<file path="src/rtl/ifu_fetch.sv">
// ifu_fetch: instruction fetch unit in front of the NPC decoder.
// Holds the PC and fetches one 32-bit word at a time over a req/gnt/rvalid
// port, with at most one request outstanding. Each word is presented to the
// decoder with its PC over a valid/ready handshake. Redirects from execute
// replace the PC and cancel any word still in flight.
// Optional feature: define IFU_EBREAK_HALT_EN to stop fetching once an ebreak
// (32'h0010_0073) has been handed to the decoder; only reset leaves the halt.
module ifu_fetch #(
  parameter logic [63:0] RESET_PC = 64'h8000_0000,
  parameter int          XLEN     = 64
) (
  input  logic            clk,
  input  logic            rstn,
  input  logic            redirect_valid,
  input  logic [XLEN-1:0] redirect_pc,
  output logic            imem_req,
  output logic [XLEN-1:0] imem_addr,
  input  logic            imem_gnt,
  input  logic            imem_rvalid,
  input  logic [31:0]     imem_rdata,
  output logic            inst_valid,
  output logic [31:0]     inst,
  output logic [XLEN-1:0] inst_pc,
  input  logic            inst_ready,
  output logic            halted
);

  typedef enum logic [1:0] {
    ST_REQ  = 2'd0,
    ST_WAIT = 2'd1,
    ST_HOLD = 2'd2,
    ST_HALT = 2'd3
  } state_t;

`ifdef IFU_EBREAK_HALT_EN
  localparam logic [31:0] EBREAK = 32'h0010_0073;
`endif

  state_t          state_q;
  logic [XLEN-1:0] pc_q;
  logic [XLEN-1:0] fpc_q;
  logic            drop_q;
  logic            req_q;
  logic            inst_valid_q;
  logic [31:0]     inst_q;
  logic [XLEN-1:0] inst_pc_q;
  logic            halted_q;

  logic [XLEN-1:0] redirect_target;
  logic [XLEN-1:0] pc_plus4;

  // Redirect targets are forced word aligned; sequential PC wraps modulo 2^XLEN.
  always_comb begin
    redirect_target = redirect_pc & ~XLEN'(3);
    pc_plus4        = pc_q + XLEN'(4);
  end

  // Fetch FSM with registered outputs. The request flag is its own register so
  // it stays low during reset and rises only after the first clock edge.
  always_ff @(posedge clk or negedge rstn) begin
    if (!rstn) begin
      state_q      <= ST_REQ;
      pc_q         <= RESET_PC[XLEN-1:0];
      fpc_q        <= RESET_PC[XLEN-1:0];
      drop_q       <= 1'b0;
      req_q        <= 1'b0;
      inst_valid_q <= 1'b0;
      inst_q       <= 32'h0;
      inst_pc_q    <= '0;
      halted_q     <= 1'b0;
    end else begin
      case (state_q)
        ST_REQ: begin
          if (req_q && imem_gnt) begin
            fpc_q   <= pc_q;
            state_q <= ST_WAIT;
            req_q   <= 1'b0;
            if (redirect_valid) begin
              pc_q   <= redirect_target;
              drop_q <= 1'b1;
            end
          end else begin
            req_q <= 1'b1;
            if (redirect_valid) begin
              pc_q <= redirect_target;
            end
          end
        end

        ST_WAIT: begin
          if (redirect_valid) begin
            pc_q <= redirect_target;
            if (imem_rvalid) begin
              drop_q  <= 1'b0;
              state_q <= ST_REQ;
              req_q   <= 1'b1;
            end else begin
              drop_q <= 1'b1;
            end
          end else if (imem_rvalid) begin
            if (drop_q) begin
              drop_q  <= 1'b0;
              state_q <= ST_REQ;
              req_q   <= 1'b1;
            end else begin
              inst_q       <= imem_rdata;
              inst_pc_q    <= fpc_q;
              inst_valid_q <= 1'b1;
              state_q      <= ST_HOLD;
            end
          end
        end

        ST_HOLD: begin
          if (redirect_valid) begin
            inst_valid_q <= 1'b0;
            pc_q         <= redirect_target;
            state_q      <= ST_REQ;
            req_q        <= 1'b1;
          end else if (inst_ready) begin
            inst_valid_q <= 1'b0;
`ifdef IFU_EBREAK_HALT_EN
            if (inst_q == EBREAK) begin
              state_q  <= ST_HALT;
              halted_q <= 1'b1;
            end else begin
              pc_q    <= pc_plus4;
              state_q <= ST_REQ;
              req_q   <= 1'b1;
            end
`else
            pc_q    <= pc_plus4;
            state_q <= ST_REQ;
            req_q   <= 1'b1;
`endif
          end
        end

`ifdef IFU_EBREAK_HALT_EN
        ST_HALT: begin
          req_q        <= 1'b0;
          inst_valid_q <= 1'b0;
          halted_q     <= 1'b1;
        end
`endif

        default: begin
          state_q      <= ST_REQ;
          req_q        <= 1'b0;
          inst_valid_q <= 1'b0;
        end
      endcase
    end
  end

  // Outputs come straight from registers.
  always_comb begin
    imem_req   = req_q;
    imem_addr  = pc_q;
    inst_valid = inst_valid_q;
    inst       = inst_q;
    inst_pc    = inst_pc_q;
`ifdef IFU_EBREAK_HALT_EN
    halted     = halted_q;
`else
    halted     = 1'b0;
`endif
  end

`ifndef IFU_EBREAK_HALT_EN
  // Without the halt feature the halt flag register is never used.
  logic unusedHalted;
  always_comb unusedHalted = halted_q;
`endif

endmodule

</file>
<file path="config.mk">
export PLATFORM = asap7
export DESIGN_NAME = ifu_fetch
export DESIGN_NICKNAME = d
export VERILOG_FILES = /design/src/rtl/ifu_fetch.sv
export SDC_FILE = /design/constraint.sdc
export NUM_CORES = 1
export LEC_CHECK = 0
export CORE_ASPECT_RATIO = 0.6
export CORE_UTILIZATION = 55
export CORNER = TC
export DETAILED_ROUTE_END_ITERATION = 16
export DONT_BUFFER_PORTS = 1
export PLACE_DENSITY = 0.73
export SLEW_MARGIN = 20
export SYNTH_ARGS = -nofsm -noshare
export SYNTH_HDL_FRONTEND = slang
export SYNTH_SLANG_ARGS = --single-unit
export TNS_END_PERCENT = 30
</file>
<file path="constraint.sdc">
# times in ps, capacitances in fF
create_clock -name clk -period 460 [get_ports clk]
set_clock_uncertainty 15 [all_clocks]
set_input_delay 23 -clock clk [delete_from_list [all_inputs] [get_ports clk]]
set_output_delay 23 -clock clk [all_outputs]
set_load 2 [all_outputs]
</file>
==> results of run 1 <==
[critical path, delay by kind of cell (launching register included)]
family / cells / cell delay (ps)
DFF: 1 / 76
buffers and inverters: 1 / 21
AOI/OAI and AO/OA: 1 / 17
and+or+nand+nor: 4 / 282
[placed cells by master (no fill, tap or decap), drive strengths merged]
cell type | synthesis | routed
OA21 | 162 | 162
OA221 | 1 | 1
OA211 | 9 | 9
OR2 | 16 | 16
AOI211 | 4 | 4
OR5 | 26 | 26
OR3 | 50 | 50
AO221 | 1 | 1
NOR3 | 5 | 5
AOI221 | 3 | 3
AOI22 | 21 | 21
AO21 | 62 | 62
OAI21 | 33 | 33
TIELO | 1 | 5
TIEHI | 1 | 223
AOI21 | 10 | 10
AO31 | 1 | 1
NAND2 | 137 | 137
OA22 | 2 | 2
AND2 | 51 | 51
AND4 | 6 | 6
INV | 185 | 185
AO22 | 3 | 3
AND3 | 13 | 13
BUF | 91 | 417
OA33 | 1 | 1
DFFASRHQN | 223 | 223
AO32 | 12 | 12
OR4 | 70 | 70
NOR2 | 11 | 11
OAI22 | 11 | 11
AND5 | 1 | 1
[layer usage]
layer  track usage, %  part of all wire, %  vias up
M1                  -                    -     4986
M2               32.7                   33     7674
M3               24.8                   45     1430
M4               5.65                   17      233
M5               2.95                  4.7        0
M6                  0                    0        0
M7                  0                    0        -
[how the worst max path moves through the flow]
stage / from / endpoint / slack [ps] / depth (start not counted)
finish: imem_addr[3] / imem_addr[45] / 27 / 6
global route: imem_addr[3] / imem_addr[45] / 15 / 6
CTS: imem_addr[3] / imem_addr[45] / 32 / 6
detailed placement: imem_addr[3] / imem_addr[45] / 46 / 5
global placement: imem_addr[3] / imem_addr[37] / 49 / 5
floorplan: imem_addr[20] / imem_addr[45] / 98 / 8
[through the flow]
stage | util, % | hold slack, ps | cells | power, mW | instance area (µm²)
finish | 69.6 | 0.599 | 1875 | 2.84 | 214
floorplan | - | -18.7 | 1449 | 2.10 | 182
global placement | 58.9 | -9.51 | 1484 | 2.23 | 181
detailed placement | 58.9 | -10.0 | 1484 | 2.24 | 181
CTS | 67.6 | -25.3 | 1804 | 2.81 | 208
global route | 69.6 | -0.585 | 1875 | 2.92 | 214
[flip-flops by register name, indices dropped and copies added, names as in the netlist]
| signal | cells |
|---|---|
| drop_q | 1 |
| imem_addr | 62 |
| inst | 32 |
| fpc_q | 62 |
| state_q | 2 |
| imem_req | 1 |
| inst_valid | 1 |
| inst_pc | 62 |
[where the power goes]
group / switching (mW) / internal [mW]
logic: 0.666 / 0.564
clock network: 0.192 / 0.209
registers: 0.235 / 0.973
[logic make-up after synthesis]
family / Yosys count
flip-flops: 223
other: 2
AO/OA/AOI/OAI: 336
buffers and inverters: 276
AND/OR/NAND/NOR: 386
[final cells by class]
cell class                 count  area, µm²
inverter                     185       8.09
clock buffer                  19       4.64
fill                        1489       93.4
tap                          100       2.92
multi-input combinational    722       72.9
tie                          228       9.97
sequential                   223       84.5
timing repair buffer         398       31.2
==> summary.txt, run 1 <==
status -> finished clean
DR vias/cell -> 7.64
PwrDens -> 13300 mW/mm²
Area contributors post-synth -> DFFASRHQNx1 (49%), OA21x2 (9.6%), NAND2x1 (7.0%), INVx1 (4.7%), OR4x1 (4.1%)
worst vdd ir -> 0.00397 V
Port-buffer cells -> 0
routability congestion estimate -> 0.600
CTS tree -> built
std cell rows -> 50
CP max FO -> 15
crit share post-route -> 94.1%
Mapped Area -> 172 µm²
M2 Wirelength -> 1.49 mm
Worst Hold Path EP -> inst[27]
global route overflow -> 0
GRT Resource Usage Total -> 13.4%
vias in the first global route -> 12100
Synth Area per Inst -> 0.141 µm²
crit-path cells -> OR4x1 > OR4x1 > OR3x1 > OR3x1 > AOI221x1 > BUFx2
pre-CTS WS -> 45.7 ps
cells after synthesis -> 1223
Crit path largest cell delay -> 81 ps
post-synthesis sequential area ratio -> 49.0%
r2r endpoint -> imem_addr[45]
Slew Viols, Final -> 0
Max Cap Violations -> 0
setup TNS -> 0 ps
worst-margin pin slew -> 144 ps
Die W -> 24.9 µm
hold path depth -> 5
CTS buffer count -> 13
Slowest-stage cell, CP -> OR4x1
Leak -> 151 nW
crit path kind -> flip-flop to flip-flop
CTS HTree Levels -> 1
Crit. End Element -> flip-flop
synthesis-stage register bit count -> 223
Clock Tree Buf Depth -> 3
Via Count -> 14300
Critical Path AT -> 481 ps
area leader, netlist -> DFFASRHQNx1
Ys Warns -> 1
WL M4 -> 776 µm
Layout Nets -> 1873
P&R area growth vs syn -> 24.3%
Inserted Diodes -> 0
# hold bufs at CTS -> 301
worst hold start -> imem_rdata[27]
most common cell in the synthesized netlist -> DFFASRHQNx1
Critical R2R Launch -> imem_addr[3]
register-to-register setup slack -> 27 ps
1st-iter DRT viols -> 466
Final min period -> 433 ps
Routed Antenna Nets -> 0
count of clock tree sinks -> 223
Req. time, crit path -> 508 ps
Post-synth top cells -> DFFASRHQNx1 (223), INVx1 (185), OA21x2 (162)
Avg WL per Cell -> 2.42 µm
Final WS setup -> 27.2 ps
Residual DRC -> 0
global-route wire length before repair -> 6.64 mm
Setup violations, final -> 0
Main synth FF type -> DFFASRHQNx1
postcts setup bufs -> 0
Die Footprint -> 391 µm²
I/O pin count -> 265
Adder-Cell Fraction of Synth Area -> 0%
xor/xnor share of the synthesized area -> 0%
R2R depth -> 6
async set-reset flop share out of synthesis -> 100%
Compound-Gate Fraction of Synth Area -> 21.4%
Detailed Routing Iterations Pass 1 -> 6
main combinational cell family by area after synthesis -> compound AO/OA/AOI/OAI gates
Relative slew margins -> 55.1%
share of post-route cells with drive strength above 1 -> 37.2%
wire length on M3 -> 2.06 mm
Highest Clock Rate -> 2310 MHz
DP HPWL -> 3.04 mm
clock latency on the worst-skew pair -> 81 ps
post-synth top area share -> 49.0%
Initial Util -> 56.0%
clk slew on worst S/H paths -> 17 ps
post-synthesis simple-gate area fraction -> 20.9%
Root Buffer -> BUFx8
unrepaired setup endpoints after global routing -> no
Startpoint Class -> flip-flop
Distinct cells, synth -> 35
Die H -> 15.7 µm
Final Hold Viols -> 0
core area -> 308 µm²
Post-Route WL -> 4.55 mm
type of the tightest min-delay check -> primary input to flip-flop
largest net degree at the start of global routing -> 199
(Power assumes the default switching activity.)
==> run 2: changes to the inputs <==
--- a/config.mk
+++ b/config.mk
@@ -15,4 +15,4 @@
 export SYNTH_ARGS = -nofsm -noshare
 export SYNTH_HDL_FRONTEND = slang
 export SYNTH_SLANG_ARGS = --single-unit
-export TNS_END_PERCENT = 30
+export TNS_END_PERCENT = 1
==> constraint.sdc (replaced) <==
# times in ps, capacitances in fF
create_clock -name clk -period 424 [get_ports clk]
set_clock_uncertainty 15 [all_clocks]
set_input_delay 21.2 -clock clk [delete_from_list [all_inputs] [get_ports clk]]
set_output_delay 21.2 -clock clk [all_outputs]
set_load 2 [all_outputs]
==> run 2 against run 1 <==
  * Power rose by 9.6%
  * Worst setup slack got worse by 19 ps
  * First-iteration DRC count fell by 34%
  * Non-clock buffer count rose by 30
  * Combinational power rose by 12%
  * Largest cell class unchanged
  * Highest routed layer unchanged
==> summary.txt, run 2 (same netlist as run 1, synthesis figures left out) <==
status -> finished clean
CTS HTree Levels -> 1 (unchanged)
Highest Clock Rate -> 2400 MHz (+4.0%)
std cell rows -> 50 (unchanged)
Post-Route WL -> 4.65 mm (+2.2%)
CTS tree -> built
clock latency on the worst-skew pair -> 82 ps (about the same)
Clock Tree Buf Depth -> 3 (unchanged)
P&R area growth vs syn -> 25.7%
Die H -> 15.7 µm (unchanged)
Root Buffer -> BUFx8
Crit path largest cell delay -> 83 ps (+2 ps)
1st-iter DRT viols -> 308 (-34%)
Largest delay share family, worst path -> simple AND/OR/NAND/NOR gates
Final Hold Viols -> 0 (unchanged)
Via Count -> 14500 (+1.3%)
PwrDens -> 14400 mW/mm² (+8.4%)
crit-path cells -> OR5x1 > OR5x1 > OR3x1 > BUFx3 > OR5x1 > AND4x1 > BUFx2
CTS buffer count -> 13 (unchanged)
FILL cells -> 1528 (+2.6%)
Initial Util -> 56.0% (unchanged)
global route overflow -> 0 (unchanged)
setup TNS -> 0 ps (unchanged)
DP HPWL -> 3.02 mm (-0.91%)
final hold slack -> 1.15 ps (+0.549 ps)
I/O pin count -> 265 (unchanged)
Crit. End Element -> flip-flop
GRT Resource Usage Total -> 13.5% (+0.11 points)
Relative slew margins -> 45.7% (-9.4 points)
Post-Layout Cell Count -> 1907 (+1.7%)
CP max FO -> 9 (-6)
placed cell area -> 182 µm² (+0.23%)
Routed Antenna Nets -> 0 (unchanged)
post-route cell area -> 217 µm² (+1.1%)
core area -> 308 µm² (unchanged)
Final min period -> 416 ps (-16.7 ps)
postcts setup bufs -> 0 (unchanged)
global-route wire length before repair -> 6.70 mm (+0.89%)
Inserted Diodes -> 0 (unchanged)
Critical Path AT -> 476 ps (-5 ps)
Final WS setup -> 7.89 ps (-19.3 ps)
Avg WL per Cell -> 2.44 µm (+0.51%)
Most common cell on crit path -> OR5x1
worst vdd ir -> 0.00523 V (+32%)
DR vias/cell -> 7.61 (-0.43%)
Req. time, crit path -> 484 ps (-25 ps)
Max Cap Violations -> 0 (unchanged)
pre-CTS WS -> 29.6 ps (-16.1 ps)
vias in the first global route -> 12400 (+2.8%)
count of clock tree sinks -> 223 (unchanged)
type of the tightest min-delay check -> primary input to flip-flop
share of post-route cells with drive strength above 1 -> 38.4% (+1.2 points)
Slowest-stage cell, CP -> DFFASRHQNx1
Die W -> 24.9 µm (unchanged)
final core occ -> 70.4% (+0.78 points)
Setup violations, final -> 0 (unchanged)
Residual DRC -> 0 (unchanged)
worst-margin pin slew -> 174 ps (+30.1 ps)
Startpoint Class -> flip-flop
Die Footprint -> 391 µm² (unchanged)
unrepaired setup endpoints after global routing -> no
routability congestion estimate -> 0.591 (-1.5%)
clk slew on worst S/H paths -> 22 ps (+5 ps)
Port-buffer cells -> 0 (unchanged)
most common cell after layout, fill and taps aside -> BUFx2
FF/Latch Area -> 84.5 µm² (unchanged)
crit share post-route -> 98.1% (+4.1 points)
Post-Place Cells -> 1490 (+0.40%)
Leak -> 153 nW (+1.5%)
Pwr Total -> 3.11 mW (+9.6%)
Layout Nets -> 1903 (+1.6%)
Detailed Routing Iterations Pass 1 -> 4 (-2)
Buf/Inv on CP -> 2 (+1)
Slew Viols, Final -> 0 (unchanged)
area of the multi-input gates -> 72.9 µm² (about the same)
largest net degree at the start of global routing -> 197 (-1.0%)
most frequent cells in the layout -> BUFx2 (392), DFFASRHQNx1 (223), TIEHIx1 (223), INVx1 (185), OA21x2 (162)
crit path kind -> flip-flop to flip-flop
==> run 2: changes by cell type in the layout (fill, tap and decap cells not counted), sizes merged <==
cell / change
INV: +4
BUF: +28
==> run 2: worst register-to-register path: cells and delay by family, from the launching register on <==
| family | cells | stage delay, ps |
|---|---|---|
| buf+inv | 2 | 61 |
| flops | 1 | 83 |
| simple gates | 5 | 249 |
==> run 2: final cells by class <==
type                       instances  area share [%]
inverter                         185            3.74
multi-input combinational        722            33.7
clock inverter                     4           0.168
timing repair buffer             428            15.4
tie                              228            4.60
clock buffer                      17            2.07
tap                              100            1.35
sequential                       223            39.0
==> run 2: layer usage <==
layer / part of all wire [%] / wire [µm] / vias up / track usage, %
M5: 5.3 / 244 / 0 / 3.63
M4: 17 / 812 / 218 / 4.64
M6: 0 / 0 / 0 / 0
M3: 45 / 2090 / 1489 / 25.1
M2: 32 / 1500 / 7750 / 33.3
M1: - / - / 5048 / -
M7: 0 / 0 / - / 0
==> run 2: what timing repair did <==
item                                    CTS  global route
hold buffers                            304            89
endpoints found under the hold margin   325            75
endpoints found under the setup margin    0             2
==> run 2: worst paths after layout <==
kind,start,to,slack (ps),depth (start not counted)
worst max-delay path,imem_addr[19],imem_addr[42],8,7
worst min-delay path,redirect_pc[5],imem_addr[5],1,6
worst max register to register,imem_addr[19],imem_addr[42],8,7
worst min register to register,fpc_q[21],inst_pc[21],49,2
max in group asynchronous,rstn,imem_addr[60],181,10
min in group asynchronous,rstn,imem_addr[14],16,7
==> run 2: report_power, final <==
group | switching [mW] | internal (mW) | total [mW]
sequential | 0.236 | 1.05 | 1.29
combinational | 0.748 | 0.627 | 1.38
clock | 0.218 | 0.227 | 0.445
total | 1.20 | 1.91 | 3.11
==> run 3: changes to the inputs <==
--- a/config.mk
+++ b/config.mk
@@ -5,6 +5,7 @@
 export SDC_FILE = /design/constraint.sdc
 export NUM_CORES = 1
 export LEC_CHECK = 0
+export ABC_AREA = 1
 export CORE_ASPECT_RATIO = 0.6
 export CORE_UTILIZATION = 55
 export CORNER = TC
==> run 3 against run 2 <==
  * The run now ends with negative hold slack unresolved
  * Highest routed layer unchanged
  * Non-clock buffer count shrank 1
  * Utilization is 0.55 points lower
  * Sequential power is 16% lower
  * Cell count is 11% higher
  * Worst setup slack better by 4.8 ps
  * Combinational power fell by 28%
  * Sequential share of layout area is 2.7 points lower
  * Maximum frequency grew 1.2%
  * Register-to-register slack gained 5 ps
==> summary.txt, run 3 <==
Highest Clock Rate -> 2430 MHz (+1.2%)
type of the tightest min-delay check -> primary input to flip-flop
crit path kind -> flip-flop to flip-flop
Final WS setup -> 12.7 ps (+4.79 ps)
post-synthesis sequential area ratio -> 45.4% (-3.7 points)
routability congestion estimate -> 0.619 (+4.7%)
share of post-route cells with drive strength above 1 -> 26.9% (-12 points)
Residual DRC -> 0 (unchanged)
CTS tree -> built
area leader, netlist -> DFFASRHQNx1
core area -> 333 µm² (+8.2%)
Die H -> 16.3 µm (+3.4%)
setup TNS -> 0 ps (unchanged)
worst hold start -> redirect_pc[32]
P&R area growth vs syn -> 24.8%
CP max FO -> 92 (+83)
GRT Resource Usage Total -> 13.0% (-0.50 points)
clk slew on worst S/H paths -> 25 ps (+3 ps)
Post-Layout Cell Count -> 2117 (+11%)
Startpoint Class -> flip-flop
Root Buffer -> BUFx8
crit share post-route -> 97.0% (-1.1 points)
Port-buffer cells -> 0 (unchanged)
Leak -> 155 nW (+1.8%)
clock latency on the worst-skew pair -> 84 ps (about the same)
Crit. Startpoint -> state_q[1]
Layout Nets -> 2110 (+11%)
Final Hold Viols -> 6 (+6)
Post-synth top cells -> NOR2x1 (282), DFFASRHQNx1 (223), INVx1 (189)
most frequent cells in the layout -> BUFx2 (412), NOR2x1 (282), DFFASRHQNx1 (223), TIEHIx1 (223), INVx1 (188)
post-synth top area share -> 45.4% (-3.7 points)
std cell rows -> 52 (+4.0%)
pre-CTS WS -> 77.7 ps (+48.1 ps)
synthesis-stage register bit count -> 223 (unchanged)
Routed Antenna Nets -> 0 (unchanged)
Critical R2R Launch -> state_q[1]
Ys Warns -> 1 (unchanged)
hold path depth -> 5 (-1)
Final min period -> 411 ps (-4.79 ps)
DP HPWL -> 3.16 mm (+4.8%)
final hold slack -> -3.37 ps (-4.52 ps)
Slew Viols, Final -> 0 (unchanged)
Detailed Routing Iterations Pass 1 -> 4 (unchanged)
Crit. End Element -> flip-flop
global route overflow -> 0 (unchanged)
most common cell after layout, fill and taps aside -> BUFx2
failing checks -> negative hold slack
Max Cap Violations -> 0 (unchanged)
most common cell in the synthesized netlist -> NOR2x1
Synth Area per Inst -> 0.132 µm² (-6.1%)
Initial Util -> 56.0% (-0.067 points)
Via Count -> 14600 (+0.91%)
Mapped Area -> 186 µm² (+8.1%)
Critical Path AT -> 467 ps (-8 ps)
Clock Tree Buf Depth -> 3 (unchanged)
largest net degree at the start of global routing -> 167 (-15%)
R2R depth -> 7 (unchanged)
PwrDens -> 10900 mW/mm² (-24%)
Area contributors post-synth -> DFFASRHQNx1 (45%), NOR2x1 (13%), AO21x1 (8.8%), NAND2x1 (7.3%), OAI21x1 (6.8%)
count of clock tree sinks -> 223 (unchanged)
Main synth FF type -> DFFASRHQNx1
Die W -> 25.8 µm (+3.6%)
Req. time, crit path -> 480 ps (-4 ps)
async set-reset flop share out of synthesis -> 100% (unchanged)
CTS HTree Levels -> 1 (unchanged)
Die Footprint -> 419 µm² (+7.2%)
Setup violations, final -> 0 (unchanged)
Distinct cells, synth -> 30 (-14%)
DR vias/cell -> 6.91 (-9.1%)
status -> finished with violations
Post-Route WL -> 4.70 mm (+1.1%)
worst vdd ir -> 0.00395 V (-24%)
vias in the first global route -> 13100 (+5.4%)
Relative slew margins -> 33.5% (-12 points)
global-route wire length before repair -> 6.99 mm (+4.2%)
I/O pin count -> 265 (unchanged)
1st-iter DRT viols -> 372 (+21%)
Avg WL per Cell -> 2.22 µm (-8.9%)
unrepaired setup endpoints after global routing -> no
worst-margin pin slew -> 213 ps (+38.9 ps)
Post-Place Cells -> 1680 (+13%)
Inserted Diodes -> 0 (unchanged)
cells after synthesis -> 1408 (+15%)
CTS buffer count -> 13 (unchanged)
-- run 3: changes by cell type after synthesis, moves of 17 or more --
cell and change:
NOR2x1 +271, OAI21x1 +76, OA21x2 -133, AND3x1 +29, OR4x1 -70, OR5x1 -26
AOI21x1 +20, NAND2x1 +19, BUFx2 -41, AO21x1 +125, AOI22x1 -17, OR3x1 -47
-- run 3: cell families (layout without fill, tap and decap cells) --
logic type / Yosys count / after routing / synth area share, %
simple gates: 548 / 548 / 26.6
compound gates: 372 / 372 / 20.3
buf+inv: 262 / 641 / 7.52
flops: 223 / 223 / 45.4
other cells: 2 / 228 / 0.0470
xor+xnor: 1 / 1 / 0.0861
-- run 3: where the power goes --
group          total, mW  leakage, nW  switching (mW)  internal [mW]
Combinational       1.00          111           0.574          0.426
Sequential          1.08         37.5           0.174          0.910
Clock              0.450         7.45           0.216          0.233
-- run 3: per-stage QoR --
step / cell area (µm²) / hold slack [ps] / utilization [%] / power [mW]
CTS: 226 / -19.8 / 67.9 / 2.51
floorplan: 196 / -20.5 / - / 1.82
detailed placement: 196 / -7.88 / 58.8 / 1.91
finish: 233 / -3.37 / 69.9 / 2.53
global placement: 196 / -6.08 / 58.8 / 1.90
global route: 233 / 0.190 / 69.9 / 2.61
-- run 3: critical path, stage by stage (launching register included) --
cell         delay, ps
DFFASRHQNx1         87
INVx2               24
NOR2x1              22
AND2x4              45
NAND2x2             34
BUFx24              40
NOR2x1              30
AO21x1              28
-- run 3: repair_timing --
action | CTS | global route
hold buffers | 342 | 71
setup buffers | 0 | 0
endpoints found under the hold margin | 351 | 93
-- run 3: path summary, 6_finish.rpt --
path | end | slack (ps)
min in group asynchronous | imem_addr[28] | 2
max reg2reg | inst_pc[42] | 13
min reg2reg | inst_pc[30] | 56
max in group asynchronous | inst_pc[11] | 237
min | imem_addr[32] | -3
max | inst_pc[42] | 13
-- run 3: cell type report --
class,count,area [µm²]
flip-flops and latches,223,84.5
repair buffers,427,33.7
clock inverters,2,0.394
inverters,194,8.57
well taps,104,3.03
multi-input cells,921,87.6
clock buffers,18,4.67
tie cells,228,9.97
fillers,1801,100
-- run 3: routing by layer --
layer	up-vias	global-route usage (%)	wire length, µm
M1	5381	-	-
M6	0	0	0
M4	235	4.61	618
M5	0	3.01	241
M3	1129	25.5	2210
M7	-	0	0
M2	7892	30.6	1630
